$ cat config.mk
export PLATFORM = ihp-sg13g2
export DESIGN_NAME = controle_jogo_param
export DESIGN_NICKNAME = d
export VERILOG_FILES = /design/src/rtl/controle_jogo_param.sv
export SDC_FILE = /design/constraint.sdc
export NUM_CORES = 1
export LEC_CHECK = 0
export BUFFER_PORTS_ARGS = -buffer_cell sg13g2_buf_2
export CAP_MARGIN = 0
export CORE_ASPECT_RATIO = 0.7
export CORE_MARGIN = 24
export CORE_UTILIZATION = 50
export CTS_CLUSTER_DIAMETER = 80
export CTS_CLUSTER_SIZE = 4
export DETAILED_ROUTE_END_ITERATION = 8
export GPL_ROUTABILITY_DRIVEN = 0
export HOLD_SLACK_MARGIN = 0.12
export PLACE_DENSITY = 0.72
export REMOVE_ABC_BUFFERS = 1
export SLEW_MARGIN = 15
export SYNTH_ARGS = -nofsm -noshare
export SYNTH_HDL_FRONTEND = slang
export SYNTH_SLANG_ARGS = --single-unit
$ cat constraint.sdc
create_clock -name clock -period 1.8 [get_ports clock]
set_input_delay 0.18 -clock clock [delete_from_list [all_inputs] [get_ports clock]]
set_output_delay 0.18 -clock clock [all_outputs]
set_load 0.01 [all_outputs]
$ cat src/rtl/controle_jogo_param.sv
// Genius game control unit. It owns the level, address, LED-step and timer counters.
// Optional lives/retry mechanism is enabled by defining CONTROLE_VIDAS_EN.
module controle_jogo_param #(
  parameter int N_CHAN    = 4,
  parameter int MAX_NIVEL = 16,
  parameter int ADDR_W    = 4,
  parameter int T_LED_ON  = 500,
  parameter int T_LED_OFF = 500,
  parameter int T_TIMEOUT = 3000,
  parameter int VIDAS     = 3
) (
  input  logic              clock,
  input  logic              reset,
  input  logic              iniciar,
  input  logic [N_CHAN-1:0] jogada,
  input  logic [N_CHAN-1:0] dado_mem,
  output logic [ADDR_W-1:0] endereco,
  output logic [N_CHAN-1:0] leds,
  output logic [ADDR_W-1:0] nivel,
  output logic [3:0]        vidas_rest,
  output logic              pronto,
  output logic              acertou,
  output logic              errou,
  output logic              timeout,
  output logic [3:0]        db_estado
);

  localparam int T_MAX1 = (T_LED_ON > T_LED_OFF) ? T_LED_ON : T_LED_OFF;
  localparam int T_MAX  = (T_MAX1 > T_TIMEOUT) ? T_MAX1 : T_TIMEOUT;
  localparam int TW     = (T_MAX > 1) ? $clog2(T_MAX) : 1;

  localparam logic [TW-1:0]     ON_LAST  = TW'(T_LED_ON - 1);
  localparam logic [TW-1:0]     OFF_LAST = TW'(T_LED_OFF - 1);
  localparam logic [TW-1:0]     TO_LAST  = TW'(T_TIMEOUT - 1);
  localparam logic [ADDR_W-1:0] NIV_LAST = ADDR_W'(MAX_NIVEL - 1);
`ifdef CONTROLE_VIDAS_EN
  localparam logic [3:0]        VID_INIT = 4'(VIDAS);
`else
  localparam logic [3:0]        VID_INIT = 4'd1;
`endif

  typedef enum logic [3:0] {
    INICIAL     = 4'h0,
    PREPARA     = 4'h1,
    LIGA_LED    = 4'h2,
    DESLIGA_LED = 4'h3,
    AVANCA_LED  = 4'h4,
    AGUARDA     = 4'h5,
    REGISTRA    = 4'h6,
    COMPARA     = 4'h7,
    SOLTA       = 4'h8,
    PROX_NIVEL  = 4'h9,
    PERDE_VIDA  = 4'hA,
    ACERTOU     = 4'hC,
    TIMEOUT     = 4'hD,
    ERROU       = 4'hE
  } estado_t;

  estado_t           state_q, state_d;
  logic [TW-1:0]     timer_q, timer_d;
  logic [ADDR_W-1:0] end_q, end_d;
  logic [ADDR_W-1:0] niv_q, niv_d;
  logic [3:0]        vid_q, vid_d;
  logic [N_CHAN-1:0] jog_q, jog_d;
  logic              err_req, err_to;
  logic              timed;

  always_comb begin
    state_d   = state_q;
    end_d     = end_q;
    niv_d     = niv_q;
    vid_d     = vid_q;
    jog_d     = jog_q;
    err_req   = 1'b0;
    err_to    = 1'b0;
    timed     = 1'b0;
    leds      = '0;
    db_estado = state_q;
    unique0 case (state_q)
      INICIAL:     if (iniciar) state_d = PREPARA;
      PREPARA: begin
        niv_d   = '0;
        end_d   = '0;
        vid_d   = VID_INIT;
        jog_d   = '0;
        state_d = LIGA_LED;
      end
      LIGA_LED: begin
        timed = 1'b1;
        leds  = dado_mem;
        if (timer_q == ON_LAST) state_d = DESLIGA_LED;
      end
      DESLIGA_LED: begin
        timed = 1'b1;
        if (timer_q == OFF_LAST) begin
          if (end_q == niv_q) begin
            end_d   = '0;
            state_d = AGUARDA;
          end else begin
            state_d = AVANCA_LED;
          end
        end
      end
      AVANCA_LED: begin
        end_d   = end_q + ADDR_W'(1);
        state_d = LIGA_LED;
      end
      AGUARDA: begin
        timed = 1'b1;
        // A press in the expiry cycle takes priority over the timeout.
        if (jogada != '0) begin
          state_d = REGISTRA;
        end else if (timer_q == TO_LAST) begin
          err_req = 1'b1;
          err_to  = 1'b1;
        end
      end
      REGISTRA: begin
        jog_d   = jogada;
        state_d = COMPARA;
      end
      COMPARA: begin
        if (jog_q != dado_mem) begin
          err_req = 1'b1;
        end else if (end_q < niv_q) begin
          end_d   = end_q + ADDR_W'(1);
          state_d = SOLTA;
        end else if (niv_q == NIV_LAST) begin
          state_d = ACERTOU;
        end else begin
          state_d = PROX_NIVEL;
        end
      end
      SOLTA:       if (jogada == '0) state_d = AGUARDA;
      PROX_NIVEL: begin
        niv_d   = niv_q + ADDR_W'(1);
        end_d   = '0;
        state_d = LIGA_LED;
      end
      PERDE_VIDA: begin
        end_d = '0;
        if (jogada == '0) state_d = LIGA_LED;
      end
      ACERTOU, TIMEOUT, ERROU: if (iniciar) state_d = INICIAL;
      default: begin
        state_d   = INICIAL;
        db_estado = 4'hB;
      end
    endcase

    if (err_req) begin
`ifdef CONTROLE_VIDAS_EN
      if (vid_q > 4'd1) begin
        vid_d   = vid_q - 4'd1;
        end_d   = '0;
        state_d = PERDE_VIDA;
      end else begin
        vid_d   = 4'd0;
        state_d = err_to ? TIMEOUT : ERROU;
      end
`else
      state_d = err_to ? TIMEOUT : ERROU;
`endif
    end

    // The timer restarts on every state change, so each timed state lasts exactly its budget.
    timer_d = (timed && (state_d == state_q)) ? timer_q + TW'(1) : '0;
  end

  always_ff @(posedge clock) begin
    if (reset) begin
      state_q <= INICIAL;
      timer_q <= '0;
      end_q   <= '0;
      niv_q   <= '0;
      vid_q   <= VID_INIT;
      jog_q   <= '0;
    end else begin
      state_q <= state_d;
      timer_q <= timer_d;
      end_q   <= end_d;
      niv_q   <= niv_d;
      vid_q   <= vid_d;
      jog_q   <= jog_d;
    end
  end

  assign endereco   = end_q;
  assign nivel      = niv_q;
  assign vidas_rest = vid_q;
  assign acertou    = (state_q == ACERTOU);
  assign errou      = (state_q == ERROU);
  assign timeout    = (state_q == TIMEOUT);
  assign pronto     = acertou | errou | timeout;

endmodule

-- Yosys cells after proc, flatten, opt, wreduce, memory -nomap -nowiden
Cells that the tools add are included.
- flip-flop bits (word level): 28
- word-level logic and storage cells: 78
- input bits: 11
- output and inout port bits: 24
- reduce and logical (&&, ||, !) cells: 14
- muxes and demuxes: 29
- bitwise gates (word level): 3
- eq/ne operators: 23
- magnitude comparators: 1
- add/subtract/negate cells: 3
- operators by type and width (cell ; number):
    two-way mux 4 bit ; 15
    case mux 4 bit (10 select lines) ; 1
    equality test 4 bit (second input constant) ; 7
    equality test 4 x 3 -> 1 bit (second input constant) ; 4
    case mux 4 bit (2 select lines) ; 2
    case mux 4 bit (4 select lines) ; 1
    OR reduction 14 bit ; 1
    adder 12 x 1 -> 12 bit (second input constant) ; 1
    equality test 12 bit (second input constant) ; 1
    equality test 12 x 9 -> 1 bit (second input constant) ; 1
    OR reduction 3 bit ; 4
    adder 4 x 1 -> 4 bit (second input constant) ; 2
    equality test 4 x 2 -> 1 bit (second input constant) ; 2
    equality test 4 bit ; 2
    zero test 4 bit ; 2
    != test 2 bit (second input constant) ; 4
    nonzero test 4 bit ; 2
    two-way mux 1 bit ; 6
    two-way mux 3 bit ; 2
    AND reduction 5 bit ; 1
    equality test 4 x 1 -> 1 bit (second input constant) ; 1
    less-than comparator 4 bit ; 1
    != test 4 bit ; 1
    nonzero test 2 bit ; 2
    6 further kinds ; 7

-- Logic depth before layout (Yosys ltp)
Gate-level depths: netlist (run 1).
- word-level depth: 10
- depth in mapped cells: 8

-- Worst setup path after synthesis (run 1)
No wires, ideal clock.
- kind: reg-to-reg
- start point: reg end_q[0], in the netlist endereco[0]
- end point: reg end_q[0], in the netlist endereco[0]
- path buffers: 2
- slack: 0.635 ns
- period minus slack after synthesis: 1.165 ns
- arrival time: 1.047 ns
- stages on the path, launching flop included: 9
- path through: dfrbpq_1 -> buf_8 -> nand2b_2 -> nor3_1 -> o21ai_1 -> a221oi_1 -> buf_2 -> and2_1 -> mux2_1
- word-level cells in the longest chain between the ends: 4
- elaborated cells between the ends (all ways): 9
- ends and longest elaborated chain (item ; RTL line ; text):
    from (decl) ; 61 ; logic [ADDR_W-1:0] end_q, end_d;
    from (signal assigned) ; 181 ; end_q <= end_d;
    adder 4 x 1 -> 4 bit ; 105, 126 ;
    two-way mux 4 bit ; 125 ; end else if (end_q < niv_q) begin
    two-way mux 4 bit ; 123 ; if (jog_q != dado_mem) begin
    case mux 4 bit (4 select lines) ; 79 ; unique0 case (state_q)
Parallel ways exist; a longest one is shown, timed or not. The select of a mux whose other input is x is not followed.
A chain may end at the register's enable or synchronous reset.

-- Final worst setup path (run 1)
- start point: reg timer_q[8]
- end point: reg end_q[0], in the netlist endereco[0]
- word-level cells in the longest chain between the ends: 3
- ends and longest elaborated chain (item ; RTL line ; text):
    from (decl) ; 60 ; logic [TW-1:0] timer_q, timer_d;
    from (signal assigned) ; 180 ; timer_q <= timer_d;
    equality test 12 x 9 -> 1 bit ; 95 ; if (timer_q == OFF_LAST) begin
    != test 2 bit (no source line) ; n/a ;
    AND reduction 5 bit (no source line) ; n/a ;
No other way between the ends.

==> summary by stage, run 1 <==
Placement
Including well taps, the total number of placed cells is 329. The post-placement cell area is 4218 sq um. After legalization and detailed placement, the total HPWL measured approximately 6200 um.

The number of port buffers is 30.

Die
The initial core utilization is 0.5381. The die is 152.1 um wide. The number of rows in the core area is 18. The placeable core area is between 7000 and 8000 sq um. The total I/O pin count is 35. Measured along the y axis, the die boundary spans 120.9 um. The tapcell count is 0.

The die covers 18390 sq um.

Clocking
The number of buffers created by CTS is 5. The number of cells upsized or downsized after cts is 0. The tree built by TritonCTS fans out to 28 sinks.

The number of H-tree levels is 2. The maximum buffer depth of the clock tree is 2. The TritonCTS clock tree is done. The root buffer cell is sg13g2_buf_4. The hold buffer count at cts is 0. The number of setup buffers added after CTS is 0. The later pin in the worst-skew pair is clocked with a latency of around 0.20 ns. The clock transition at the register clock pins on the worst setup and hold paths after CTS is ~0.050 ns.

STA
The final-report hold violation count is 0. The worst pin sits at a relative slew slack of 0.8185. The final setup TNS is 0 ns. The final number of max-transition violations is 0. For the pin with the worst max-slew slack, the measured transition is 0.4550 ns. Setup violations remaining at the end of the flow were counted as 0. Setup repair after global routing left no endpoint under its margin. The max-fanout violation count is 0. The worst path needs ~1.5 ns of the cycle, external delays included. For this run, the top clock speed supported by timing is between 0.6 and 0.7 GHz. Between clock sinks in the finished design, the worst skew comes to about 0.0031 ns. The period utilization is 0.8484.

Layout
The net count of the finished layout is between 300 and 400. In the layout the commonest cells are sg13g2_nor2_1, sg13g2_buf_2, sg13g2_tiehi, sg13g2_dfrbpq_1, sg13g2_buf_1. 0 antenna diodes ended up in the layout. The finished layout holds ~330 standard cells, fillers aside. The fraction of final layout cells with drive strength greater than 1 is 0.1467. From synthesis to final layout, the design area changed by 13.05%. The number of fill cells in the layout is about 410. The final instance area is around 4300 sq um. The most common library cell in the layout ignoring fill and taps is sg13g2_nor2_1.

Critical path
Traced cell by cell, the critical path runs through nand4_1 > nor4_2 > nand2_2 > a221oi_1 > a21oi_1 > mux2_1. For the worst flop-to-flop path, the logic depth is 6. The slowest stage of the critical path is the sg13g2_a221oi_1 cell. The kind of critical path is register to register. The largest stage delay on the critical path is 0.43 ns. STA classifies the critical path endpoint as a register.

In this run the worst path has a maximum fanout of 8. The startpoint class of the critical path is a register. The number of buffer and inverter instances along the worst setup path is 0. Broken down by cell family, the worst path's largest delay share belongs to compound AO/OA/AOI/OAI gates. The worst register-to-register path begins at timer_q[8]. The worst path arrival time is between 1.5 and 2 ns.

For the worst setup path, the data required time is about 1.9 ns. The reg-to-reg critical path endpoint is endereco[0]. The register-to-register setup slack is 0.27 ns.

Yosys
For this run, the register share of the synthesized area comes to 0.3614. The count of distinct cell types in the synthesized netlist is 38. Among all flip-flop cells after synthesis, the most frequent one is sg13g2_dfrbpq_1. Counting flops and latches in the post-synthesis netlist gives 28. Averaged over all synthesized cells, the footprint is approximately 14 sq um. Synthesis produced ~270 cells. For this run, the number of Yosys warnings is 1. In this run the cell area of the synthesized design comes to 3796 sq um.

Min path
The worst hold path depth is 2. The type of the tightest min-delay check is input pin to register. The worst hold path begins at reset.

The worst hold path terminates at nivel[0].

Drt
The final route contains 1942 vias. In the routed layout, each cell is associated on average with a via count of 5.814. The remaining antenna violation count is 0. The final wirelength is ~7600 um. Dividing the detail-routed wire length by the instance count gives between 20 and 25 um. The pre-antenna-repair detailed-routing pass consisted of 4 iterations. The remaining design rule violation count is 0. In this run, the number of DRC markers left after iteration 0 of detailed routing was approximately 100.

Pwr
The share of total power dissipated in sequential elements is 0.715. The share of total power dissipated in the clock network is 0.195. The total design power is around 1.2 mW.

The share of total power dissipated in combinational logic is 0.089. The leakage component of the power is approximately 180 nW. The maximum VDD drop is 0.004105 V. Of the total power, the share spent switching nets is 0.1676. The switching power is roughly 200 uW. Internal power comes to 990.5 uW. For this design the ratio of total power to cell area is 277.3 nW/um^2.

Status
The run finished with clean final reports.

Global routing
The first-pass GRT wire length is 12320 um. The via count of the first global-routing pass is about 2.1k. Entering global routing, the biggest net connects 9 pins. The total global routing track utilization is 0.05800. The number of antenna violations at the first check in global routing came to 0.

Summed over all layers, the global routing overflow is 0.

Job
Max-cap violations in this run came to 0.
[power by group through the flow]
| stage | combinational [mW] | clock [mW] | sequential, mW |
|---|---|---|---|
| CTS | 0.104 | 0.240 | 0.851 |
| global route | 0.118 | 0.257 | 0.851 |
| global placement | 0.103 | 0 | 0.863 |
| finish | 0.106 | 0.232 | 0.851 |
| detailed placement | 0.104 | 0 | 0.864 |
| floorplan | 0.0567 | 0 | 0.868 |
[kinds of logic after synthesis]
family                 synth area share
other                          0.003824
buffers and inverters           0.07075
AND/OR/NAND/NOR                  0.3590
AO/OA/AOI/OAI                    0.1228
multiplexers                   0.009561
flip-flops                       0.3614
XOR/XNOR                        0.07266
[worst register-to-register path, delay by kind of cell (launching register included)]
family	cells	stage delay, ns
AOI/OAI and AO/OA	2	0.59
and+or+nand+nor	3	0.47
DFF	1	0.23
muxes	1	0.14
[final cells by class]
class / instances / area [sq um] / area share
Sequential cell: 28 / 1372 / 0.3197
Timing Repair Buffer: 48 / 402.8 / 0.09387
Tie cell: 32 / 232.2 / 0.05412
Inverter: 13 / 70.76 / 0.01649
Multi-Input combinational cell: 208 / 2141 / 0.4989
Clock buffer: 5 / 72.58 / 0.01691
[synth_stat cells (all sizes together) (4+ instances only)]
library cell / count / area [sq um]
inv: 13 / 70.76
o21ai: 14 / 127.0
nand3b: 4 / 50.80
dfrbpq: 28 / 1372
nor3: 17 / 183.3
nand3: 17 / 154.2
nand2b: 15 / 147.0
nand4: 5 / 54.43
nor4: 7 / 108.9
xor2: 8 / 116.1
nand2: 15 / 116.1
a22oi: 6 / 65.09
nor2: 32 / 235.9
a21oi: 15 / 141.5
xnor2: 11 / 159.7
a21o: 7 / 88.91
and2: 8 / 72.58
buf: 21 / 197.8
nor2b: 12 / 108.9
[worst max-delay path by stage]
stage	from	to	slack (ns)	cells past startpoint
6_report	timer_q[8]	endereco[0]	0.27	6
3_3_place_gp	dado_mem[2]	endereco[2]	0.29	7
2_1_floorplan	state_q[3]	endereco[2]	0.47	6
4_1_cts	timer_q[0]	endereco[0]	0.28	6
3_5_place_dp	dado_mem[2]	endereco[0]	0.25	7
5_1_grt	timer_q[0]	endereco[2]	0.08	6
[sequential cells by signal, summed over array words and instances (netlist names)]
| name | count |
|---|---|
| jog_q | 4 |
| nivel | 4 |
| timer_q | 12 |
| endereco | 4 |
| state_q | 4 |
[through the flow]
step / setup slack, ns / utilization / hold slack (ns)
6_report: 0.2729 / 0.6083 / 0.1613
5_1_grt: 0.08083 / 0.6083 / 0.1593
4_1_cts: 0.2788 / 0.6083 / 0.1572
3_5_place_dp: 0.2461 / 0.5980 / 0.3148
3_3_place_gp: 0.2887 / 0.5980 / 0.3031
2_1_floorplan: 0.4748 / - / 0.2327
[metal layers]
layer	vias to the layer above	GRT usage	wire [um]	share of wire
Metal1	1039	-	-	-
Metal5	-	0	24	0.0031
Metal3	47	0.1114	4092	0.54
Metal4	4	0	162	0.021
Metal2	852	0.1212	3358	0.44
No activity file was read; power rests on OpenSTA's default activity.
==> run 2: changes to the inputs <==
--- a/config.mk
+++ b/config.mk
@@ -15,7 +15,7 @@
 export DETAILED_ROUTE_END_ITERATION = 8
 export GPL_ROUTABILITY_DRIVEN = 0
 export HOLD_SLACK_MARGIN = 0.12
-export PLACE_DENSITY = 0.72
+export PLACE_DENSITY = 0.75
 export REMOVE_ABC_BUFFERS = 1
 export SLEW_MARGIN = 15
 export SYNTH_ARGS = -nofsm -noshare
==> constraint.sdc (replaced) <==
create_clock -name clock -period 1.36 [get_ports clock]
set_input_delay 0.136 -clock clock [delete_from_list [all_inputs] [get_ports clock]]
set_output_delay 0.136 -clock clock [all_outputs]
set_load 0.01 [all_outputs]
==> run 2 against run 1 <==
  * Wire length up 3.0%
  * Combinational power up 44%
  * Clock power up 35%
  * Flip-flop and latch count unchanged
  * Setup slack worse by 0.17 ns
  * Sequential share of layout area down 1.6 points
  * Critical path depth up 1
  * Critical path type unchanged
  * Critical endpoint is now timer_q[11]
==> summary by stage, run 2 (synthesized netlist as in run 1, its figures left out) <==
STA
The period utilization is 0.9245 (was 0.8484). The post-layout worst setup margin is 0.1026 ns (was 0.2729 ns). The clock skew came to 0.005297 ns (was 0.003099 ns). The final setup TNS is 0 ns (unchanged). The slew at the pin with the worst max-slew slack came to 0.2650 ns (was 0.4550 ns). The max-fanout violation count is 0 (unchanged).

The count of endpoints failing setup in the final report is 0 (unchanged). The headroom to the max-slew limit is 0.8943 (was 0.8185). The final-report hold violation count came to 0 (unchanged). The final number of max-transition violations was 0 (unchanged). The shortest clock period the worst path allows after layout is 1.257 ns (was 1.527 ns).

The timing-limited maximum frequency is 0.7953 GHz (was 0.6548 GHz).

Critical path
Sequence of cells on the critical path: buf_1 > and3_2 > and4_1 > nand2_2 > nor3_1 > xnor2_1 > nor2_1 (was nand4_1 > nor4_2 > nand2_2 > a221oi_1 > a21oi_1 > mux2_1). The required arrival time at the worst endpoint is 1.45 ns (was 1.89 ns). The worst flop-to-flop path startpoint is timer_q[0] (was timer_q[8]). The number of buffer and inverter instances along the worst setup path is 1 (was 0).

The depth of the most critical reg-to-reg path is 7 (was 6). The slowest cell on the critical path is sg13g2_and4_1 (was sg13g2_a221oi_1). The startpoint class of the critical path is a register (unchanged). The worst path arrival time is 1.35 ns (was 1.61 ns). The largest stage delay on the critical path is 0.22 ns (was 0.43 ns). The register-to-register setup slack is 0.10 ns (was 0.27 ns). The reg-to-reg critical path endpoint is timer_q[11] (was endereco[0]).

The nature of the critical path endpoint was a register (unchanged). The kind of critical path is register to register (unchanged). The cell family contributing the most delay on the critical path is simple AND/OR/NAND/NOR gates (was compound AO/OA/AOI/OAI gates). The maximum fanout along the worst path is 4 (was 8).

Drt
The detailed router's first-iteration violation count is 84 (was 101). The wire length on Metal4 is 222 um (was 162 um). The via density per instance was 5.697 (was 5.814). The Metal2 routed wirelength after detailed routing is 3474 um (was 3358 um).

The average detailed-routed wire length per instance is 21.85 um (was 22.87 um). The remaining design rule violation count is 0 (unchanged). The number of detailed-routing iterations run before antenna repair is 4 (unchanged). The highest signal layer in the routed design is Metal5 (unchanged). The remaining antenna violation count is 0 (unchanged). The via count is 2051 (was 1942). The final wirelength was 7867 um (was 7638 um).

The Metal3 wire length was 4166 um (was 4092 um).

Min path
The startpoint of the worst hold path is jogada[2] (was reset). The endpoint with the worst hold slack is jog_q[2] (was nivel[0]). The type of the tightest min-delay check is input pin to register (unchanged). The worst hold path depth is 3 (was 2).

Clocking
The maximum buffer depth of the clock tree is 2 (unchanged). The number of H-tree levels is 2 (unchanged). The number of buffers created by CTS came to 5 (unchanged).

The number of clock sinks came to 28 (unchanged). The root buffer cell is sg13g2_buf_4 (unchanged). The TritonCTS clock tree is done (unchanged). The clock transition at the register clock pins on the worst setup and hold paths after CTS is 0.05 ns (about the same).

The worst-skew pair later-pin latency is 0.20 ns (about the same).

Job
The max-cap check violation count came to 0 (unchanged).

Die
The placeable core area is 7054 sq um (unchanged). The initial core utilization is 0.5381 (unchanged). The tapcell count is 0 (unchanged). The vertical die dimension was 120.9 um (unchanged). The width of the die is 152.1 um (unchanged). The total I/O pin count is 35 (unchanged). The number of rows in the core area is 18 (unchanged). The die area is 18390 sq um (unchanged).

Pwr
The total design power was 1.592 mW (was 1.190 mW). The maximum VDD drop is 0.005028 V (was 0.004105 V). The ratio of total power to cell area came to 352.1 nW/um^2 (was 277.3 nW/um^2). The leakage component of the power was 170.6 nW (was 182.8 nW).

Layout
The most common library cell in the layout ignoring fill and taps is sg13g2_buf_1 (was sg13g2_nor2_1). The final core utilization came to 0.6409 (was 0.6083). The register name with the most flops is timer_q (unchanged). The post-layout net count is 373 (was 347).

The fraction of final layout cells with drive strength greater than 1 came to 0.1528 (was 0.1467). The number of flip-flops under the largest register name is 12 (unchanged). The area added between synthesis and finish is 19.12% (was 13.05%). The antenna diode count is 0 (unchanged). The non-filler instance count after layout is 360 (was 334). Commonest cells after routing, fill and taps aside: sg13g2_buf_1, sg13g2_buf_2, sg13g2_nor2_1, sg13g2_tiehi, sg13g2_dfrbpq_1 (was sg13g2_nor2_1, sg13g2_buf_2, sg13g2_tiehi, sg13g2_dfrbpq_1, sg13g2_buf_1).

Global routing
The largest net degree at the start of global routing came to 9 (unchanged). The first-pass GRT wire length is 12630 um (was 12320 um). The aggregate global routing overflow is 0 (unchanged). The total global routing track utilization was 0.05908 (was 0.05800).

The via count of the first global-routing pass is 2180 (was 2086). The number of antenna violations at the first check in global routing is 0 (unchanged).

Placement
The number of port buffers is 30 (unchanged). The estimated wirelength of the detail-placed design is 6484 um (was 6167 um). The instance count after placement with tap cells included is 353 (was 329). The worst setup slack after placement is 0.05249 ns (was 0.2461 ns).

Status
Result of the run: completed (unchanged).
## run 2: cell types whose count changed in the layout (fill, tap and decap cells not counted), sizes merged
| cell | previous run | this run |
|---|---|---|
| buf | 53 | 78 |
| dlygate4sd3 | 0 | 1 |
## run 2: power breakdown
group	internal, mW	total [mW]	switching [mW]
logic	0.0642	0.153	0.0887
registers	1.12	1.13	0.00659
clock network	0.136	0.313	0.177
## run 2: through the flow
stage | hold slack, ns | cell area (sq um)
floorplan | 0.1887 | 3816
global placement | 0.3104 | 4411
finish | 0.1478 | 4521
global route | 0.1386 | 4521
CTS | 0.1388 | 4500
detailed placement | 0.3117 | 4411
## run 2: worst max path at each step
stage          depth (start not counted)           to       start
6_report                               7  timer_q[11]  timer_q[0]
5_1_grt                                8   timer_q[2]  timer_q[7]
4_1_cts                                5      leds[1]  state_q[1]
3_5_place_dp                           7  timer_q[11]  timer_q[0]
3_3_place_gp                           7  timer_q[11]  timer_q[0]
2_1_floorplan                          6  endereco[2]  state_q[3]
## run 2: final cells by class
cell class	count	area (sq um)
timing repair buffer	74	620.5
clock buffer	5	72.58
tie	32	232.2
fill	404	2533
multi-input combinational	208	2152
sequential	28	1374
inverter	13	70.76
## run 2: worst register-to-register path, stage delays in order (launching register included)
cell	delay, ns
sg13g2_dfrbpq_1	0.20
sg13g2_buf_1	0.12
sg13g2_and3_2	0.18
sg13g2_and4_1	0.22
sg13g2_nand2_2	0.11
sg13g2_nor3_1	0.15
sg13g2_xnor2_1	0.13
sg13g2_nor2_1	0.04
## run 2: per-layer routing
layer   up-vias  track usage
Metal3       46       0.1112
Metal1     1091            -
Metal2      912       0.1266
Metal4        2            0
Metal5        -            0
## run 2: repair_timing
item	4_1_cts	5_1_grt
hold endpoints to repair	1	0
hold buffers	1	0
setup buffers	0	1
resized for setup	0	4
endpoints found under the setup margin	0	16
==> run 3: changes to the inputs <==
--- a/config.mk
+++ b/config.mk
@@ -7,15 +7,17 @@
 export LEC_CHECK = 0
 export BUFFER_PORTS_ARGS = -buffer_cell sg13g2_buf_2
 export CAP_MARGIN = 0
+export CELL_PAD_IN_SITES_DETAIL_PLACEMENT = 0
+export CELL_PAD_IN_SITES_GLOBAL_PLACEMENT = 1
 export CORE_ASPECT_RATIO = 0.7
 export CORE_MARGIN = 24
-export CORE_UTILIZATION = 50
+export CORE_UTILIZATION = 41
 export CTS_CLUSTER_DIAMETER = 80
 export CTS_CLUSTER_SIZE = 4
 export DETAILED_ROUTE_END_ITERATION = 8
 export GPL_ROUTABILITY_DRIVEN = 0
-export HOLD_SLACK_MARGIN = 0.12
-export PLACE_DENSITY = 0.75
+export HOLD_SLACK_MARGIN = 0.06
+export PLACE_DENSITY = 0.78
 export REMOVE_ABC_BUFFERS = 1
 export SLEW_MARGIN = 15
 export SYNTH_ARGS = -nofsm -noshare
==> run 3 against run 2 <==
  * Critical path depth did not move
  * Setup slack got worse by 0.042 ns
  * Final cell count fell by 1.7%
  * Register-to-register slack got worse by 0.04 ns
  * Utilization fell by 12 points
  * First-iteration DRC count fell by 43%
  * Combinational power barely moved
  * Total power fell by 0.23%
  * Flip-flop and latch count did not move
  * Die area rose by 14%
==> summary by stage, run 3 (synthesized netlist as in run 1, its figures left out) <==
STA
The timing-limited maximum frequency came to 0.7696 GHz (was 0.7953 GHz). The final-report hold violation count is 0 (unchanged). Setup repair after global routing could not meet its margin everywhere. The final number of max-transition violations was 0 (unchanged). The final setup TNS is 0 ns (unchanged). The count of endpoints failing setup in the final report came to 0 (unchanged). The final-layout worst hold slack is 0.1540 ns (was 0.1478 ns). The headroom to the max-slew limit is 0.8784 (was 0.8943).

The clock skew came to 0.006092 ns (was 0.005297 ns). The period utilization came to 0.9554 (was 0.9245). The max-fanout violation count is 0 (unchanged). The slew at the pin with the worst max-slew slack is 0.3050 ns (was 0.2650 ns).

The shortest clock period the worst path allows after layout is 1.299 ns (was 1.257 ns).

Critical path
The cell family contributing the most delay on the critical path is simple AND/OR/NAND/NOR gates (unchanged). The number of buffer and inverter instances along the worst setup path is 1 (unchanged). The worst path arrival time is 1.38 ns (was 1.35 ns). The nature of the critical path endpoint is a register (unchanged). The required arrival time at the worst endpoint is 1.45 ns (about the same).

The maximum fanout along the worst path came to 8 (was 4). The kind of critical path is register to register (unchanged). The slowest cell on the critical path is sg13g2_dfrbpq_2 (was sg13g2_and4_1). Sequence of cells on the critical path: nand4_1 > nor4_2 > nand2_2 > a221oi_1 > buf_2 > and2_1 > mux2_1 (was buf_1 > and3_2 > and4_1 > nand2_2 > nor3_1 > xnor2_1 > nor2_1). The startpoint class of the critical path is a register (unchanged).

The largest stage delay on the critical path is 0.21 ns (was 0.22 ns).

Layout
Commonest cells after routing, fill and taps aside: sg13g2_buf_2, sg13g2_nor2_1, sg13g2_buf_1, sg13g2_tiehi, sg13g2_dfrbpq_1 (was sg13g2_buf_1, sg13g2_buf_2, sg13g2_nor2_1, sg13g2_tiehi, sg13g2_dfrbpq_1). The non-filler instance count after layout was 354 (was 360). The area added between synthesis and finish was 18.07% (was 19.12%). The antenna diode count came to 0 (unchanged). The most common library cell in the layout ignoring fill and taps is sg13g2_buf_2 (was sg13g2_buf_1). The register name with the most flops is timer_q (unchanged). The area of the multi-input gates is 2159 sq um (was 2152 sq um). The number of flip-flops under the largest register name is 12 (unchanged).

The fraction of final layout cells with drive strength greater than 1 is 0.1864 (was 0.1528). The number of fill cells in the layout is 541 (was 404). The post-layout net count is 367 (was 373). The flip-flop and latch area came to 1384 sq um (was 1374 sq um).

Clocking
The clock transition at the register clock pins on the worst setup and hold paths after CTS was 0.05 ns (about the same). The TritonCTS clock tree is done (unchanged). The number of H-tree levels is 2 (unchanged). The number of buffers created by CTS came to 5 (unchanged). The maximum buffer depth of the clock tree was 2 (unchanged). The root buffer cell is sg13g2_buf_4 (unchanged). The hold buffer count at cts is 0 (was 1). The number of clock sinks came to 28 (unchanged). The worst-skew pair later-pin latency is 0.20 ns (about the same).

Drt
The Metal2 routed wirelength after detailed routing came to 3394 um (was 3474 um). The wire length on Metal4 was 61 um (was 222 um). The via density per instance is 5.706 (was 5.697). The number of detailed-routing iterations run before antenna repair came to 4 (unchanged). The detailed router's first-iteration violation count is 48 (was 84).

The average detailed-routed wire length per instance was 22.59 um (was 21.85 um). The Metal3 wire length came to 4540 um (was 4166 um). The final wirelength is 7997 um (was 7867 um). The via count was 2020 (was 2051). The remaining antenna violation count is 0 (unchanged). The remaining design rule violation count is 0 (unchanged).

Die
The width of the die came to 163 um (was 152.1 um). The initial core utilization is 0.4377 (was 0.5381). The die area is 20950 sq um (was 18390 sq um). The tapcell count was 0 (unchanged). The total I/O pin count is 35 (unchanged). The placeable core area is 8673 sq um (was 7054 sq um). The vertical die dimension is 128.5 um (was 120.9 um). The number of rows in the core area is 20 (was 18).

Global routing
The total global routing track utilization was 0.05278 (was 0.05908). The first-pass GRT wire length was 12680 um (was 12630 um). The number of antenna violations at the first check in global routing is 0 (unchanged). The aggregate global routing overflow is 0 (unchanged). The largest net degree at the start of global routing was 9 (unchanged). The via count of the first global-routing pass is 2214 (was 2180).

Placement
The instance count after placement with tap cells included was 344 (was 353). The number of port buffers is 30 (unchanged). The estimated wirelength of the detail-placed design was 6585 um (was 6484 um).

Pwr
The ratio of total power to cell area is 354.4 nW/um^2 (was 352.1 nW/um^2). The maximum VDD drop is 0.007505 V (was 0.005028 V). The leakage component of the power is 272.6 nW (was 170.6 nW).

Min path
The type of the tightest min-delay check is input pin to register (unchanged).

Job
The max-cap check violation count is 0 (unchanged).

Status
Result of the run: completed (unchanged).
## run 3: cell count changes in the layout (fill, tap and decap cells not counted), sizes merged
cell	previous run	this run
buf	78	73
dlygate4sd3	1	0
## run 3: what timing repair did
action / 4_1_cts / 5_1_grt
endpoints found under the setup margin: 6 / 20
setup buffers: 0 / 5
resized for setup: 3 / 13
pin swaps: 0 / 7
endpoints found under the hold margin: 0 / 0
## run 3: cell type report
class,instances,share of cell area
inverters,13,0.01579
tie cells,32,0.05182
flip-flops and latches,28,0.3089
repair buffers,68,0.1255
multi-input cells,208,0.4818
clock buffers,5,0.01619
## run 3: where the power goes
group	internal, mW	switching [mW]
Combinational	0.0634	0.0876
Sequential	1.12	0.00703
Clock	0.136	0.173
Total	1.32	0.267
## run 3: stage by stage
step           worst slack, ns  utilization  power [mW]  instance area (sq um)
5_1_grt               -0.02030       0.5167       1.648                   4482
3_3_place_gp           0.01749       0.4992       1.285                   4329
3_5_place_dp          0.002301       0.4992       1.285                   4329
4_1_cts                0.02234       0.5088       1.593                   4413
2_1_floorplan          0.03478            -       1.224                   3816
6_report               0.06061       0.5167       1.588                   4482
## run 3: path summary, 6_finish.rpt
| path | from | endpoint | slack, ns | cells past startpoint |
|---|---|---|---|---|
| max | timer_q[7] | endereco[0] | 0.06 | 7 |
| min | jogada[2] | jog_q[2] | 0.15 | 3 |
| max reg2reg | timer_q[7] | endereco[0] | 0.06 | 7 |
| min reg2reg | timer_q[0] | timer_q[0] | 0.28 | 1 |
## run 3: worst min-delay path, cell delays in order
cell and delay (ns):
sg13g2_buf_2 0.07, sg13g2_a22oi_1 0.08, sg13g2_nor2_1 0.04
## run 3: per-layer routing
metal / up-vias / share of wire / track usage
Metal5: - / 0 / 0
Metal2: 924 / 0.42 / 0.1005
Metal1: 1080 / - / -
Metal4: 0 / 0.0076 / 0
Metal3: 16 / 0.57 / 0.1087
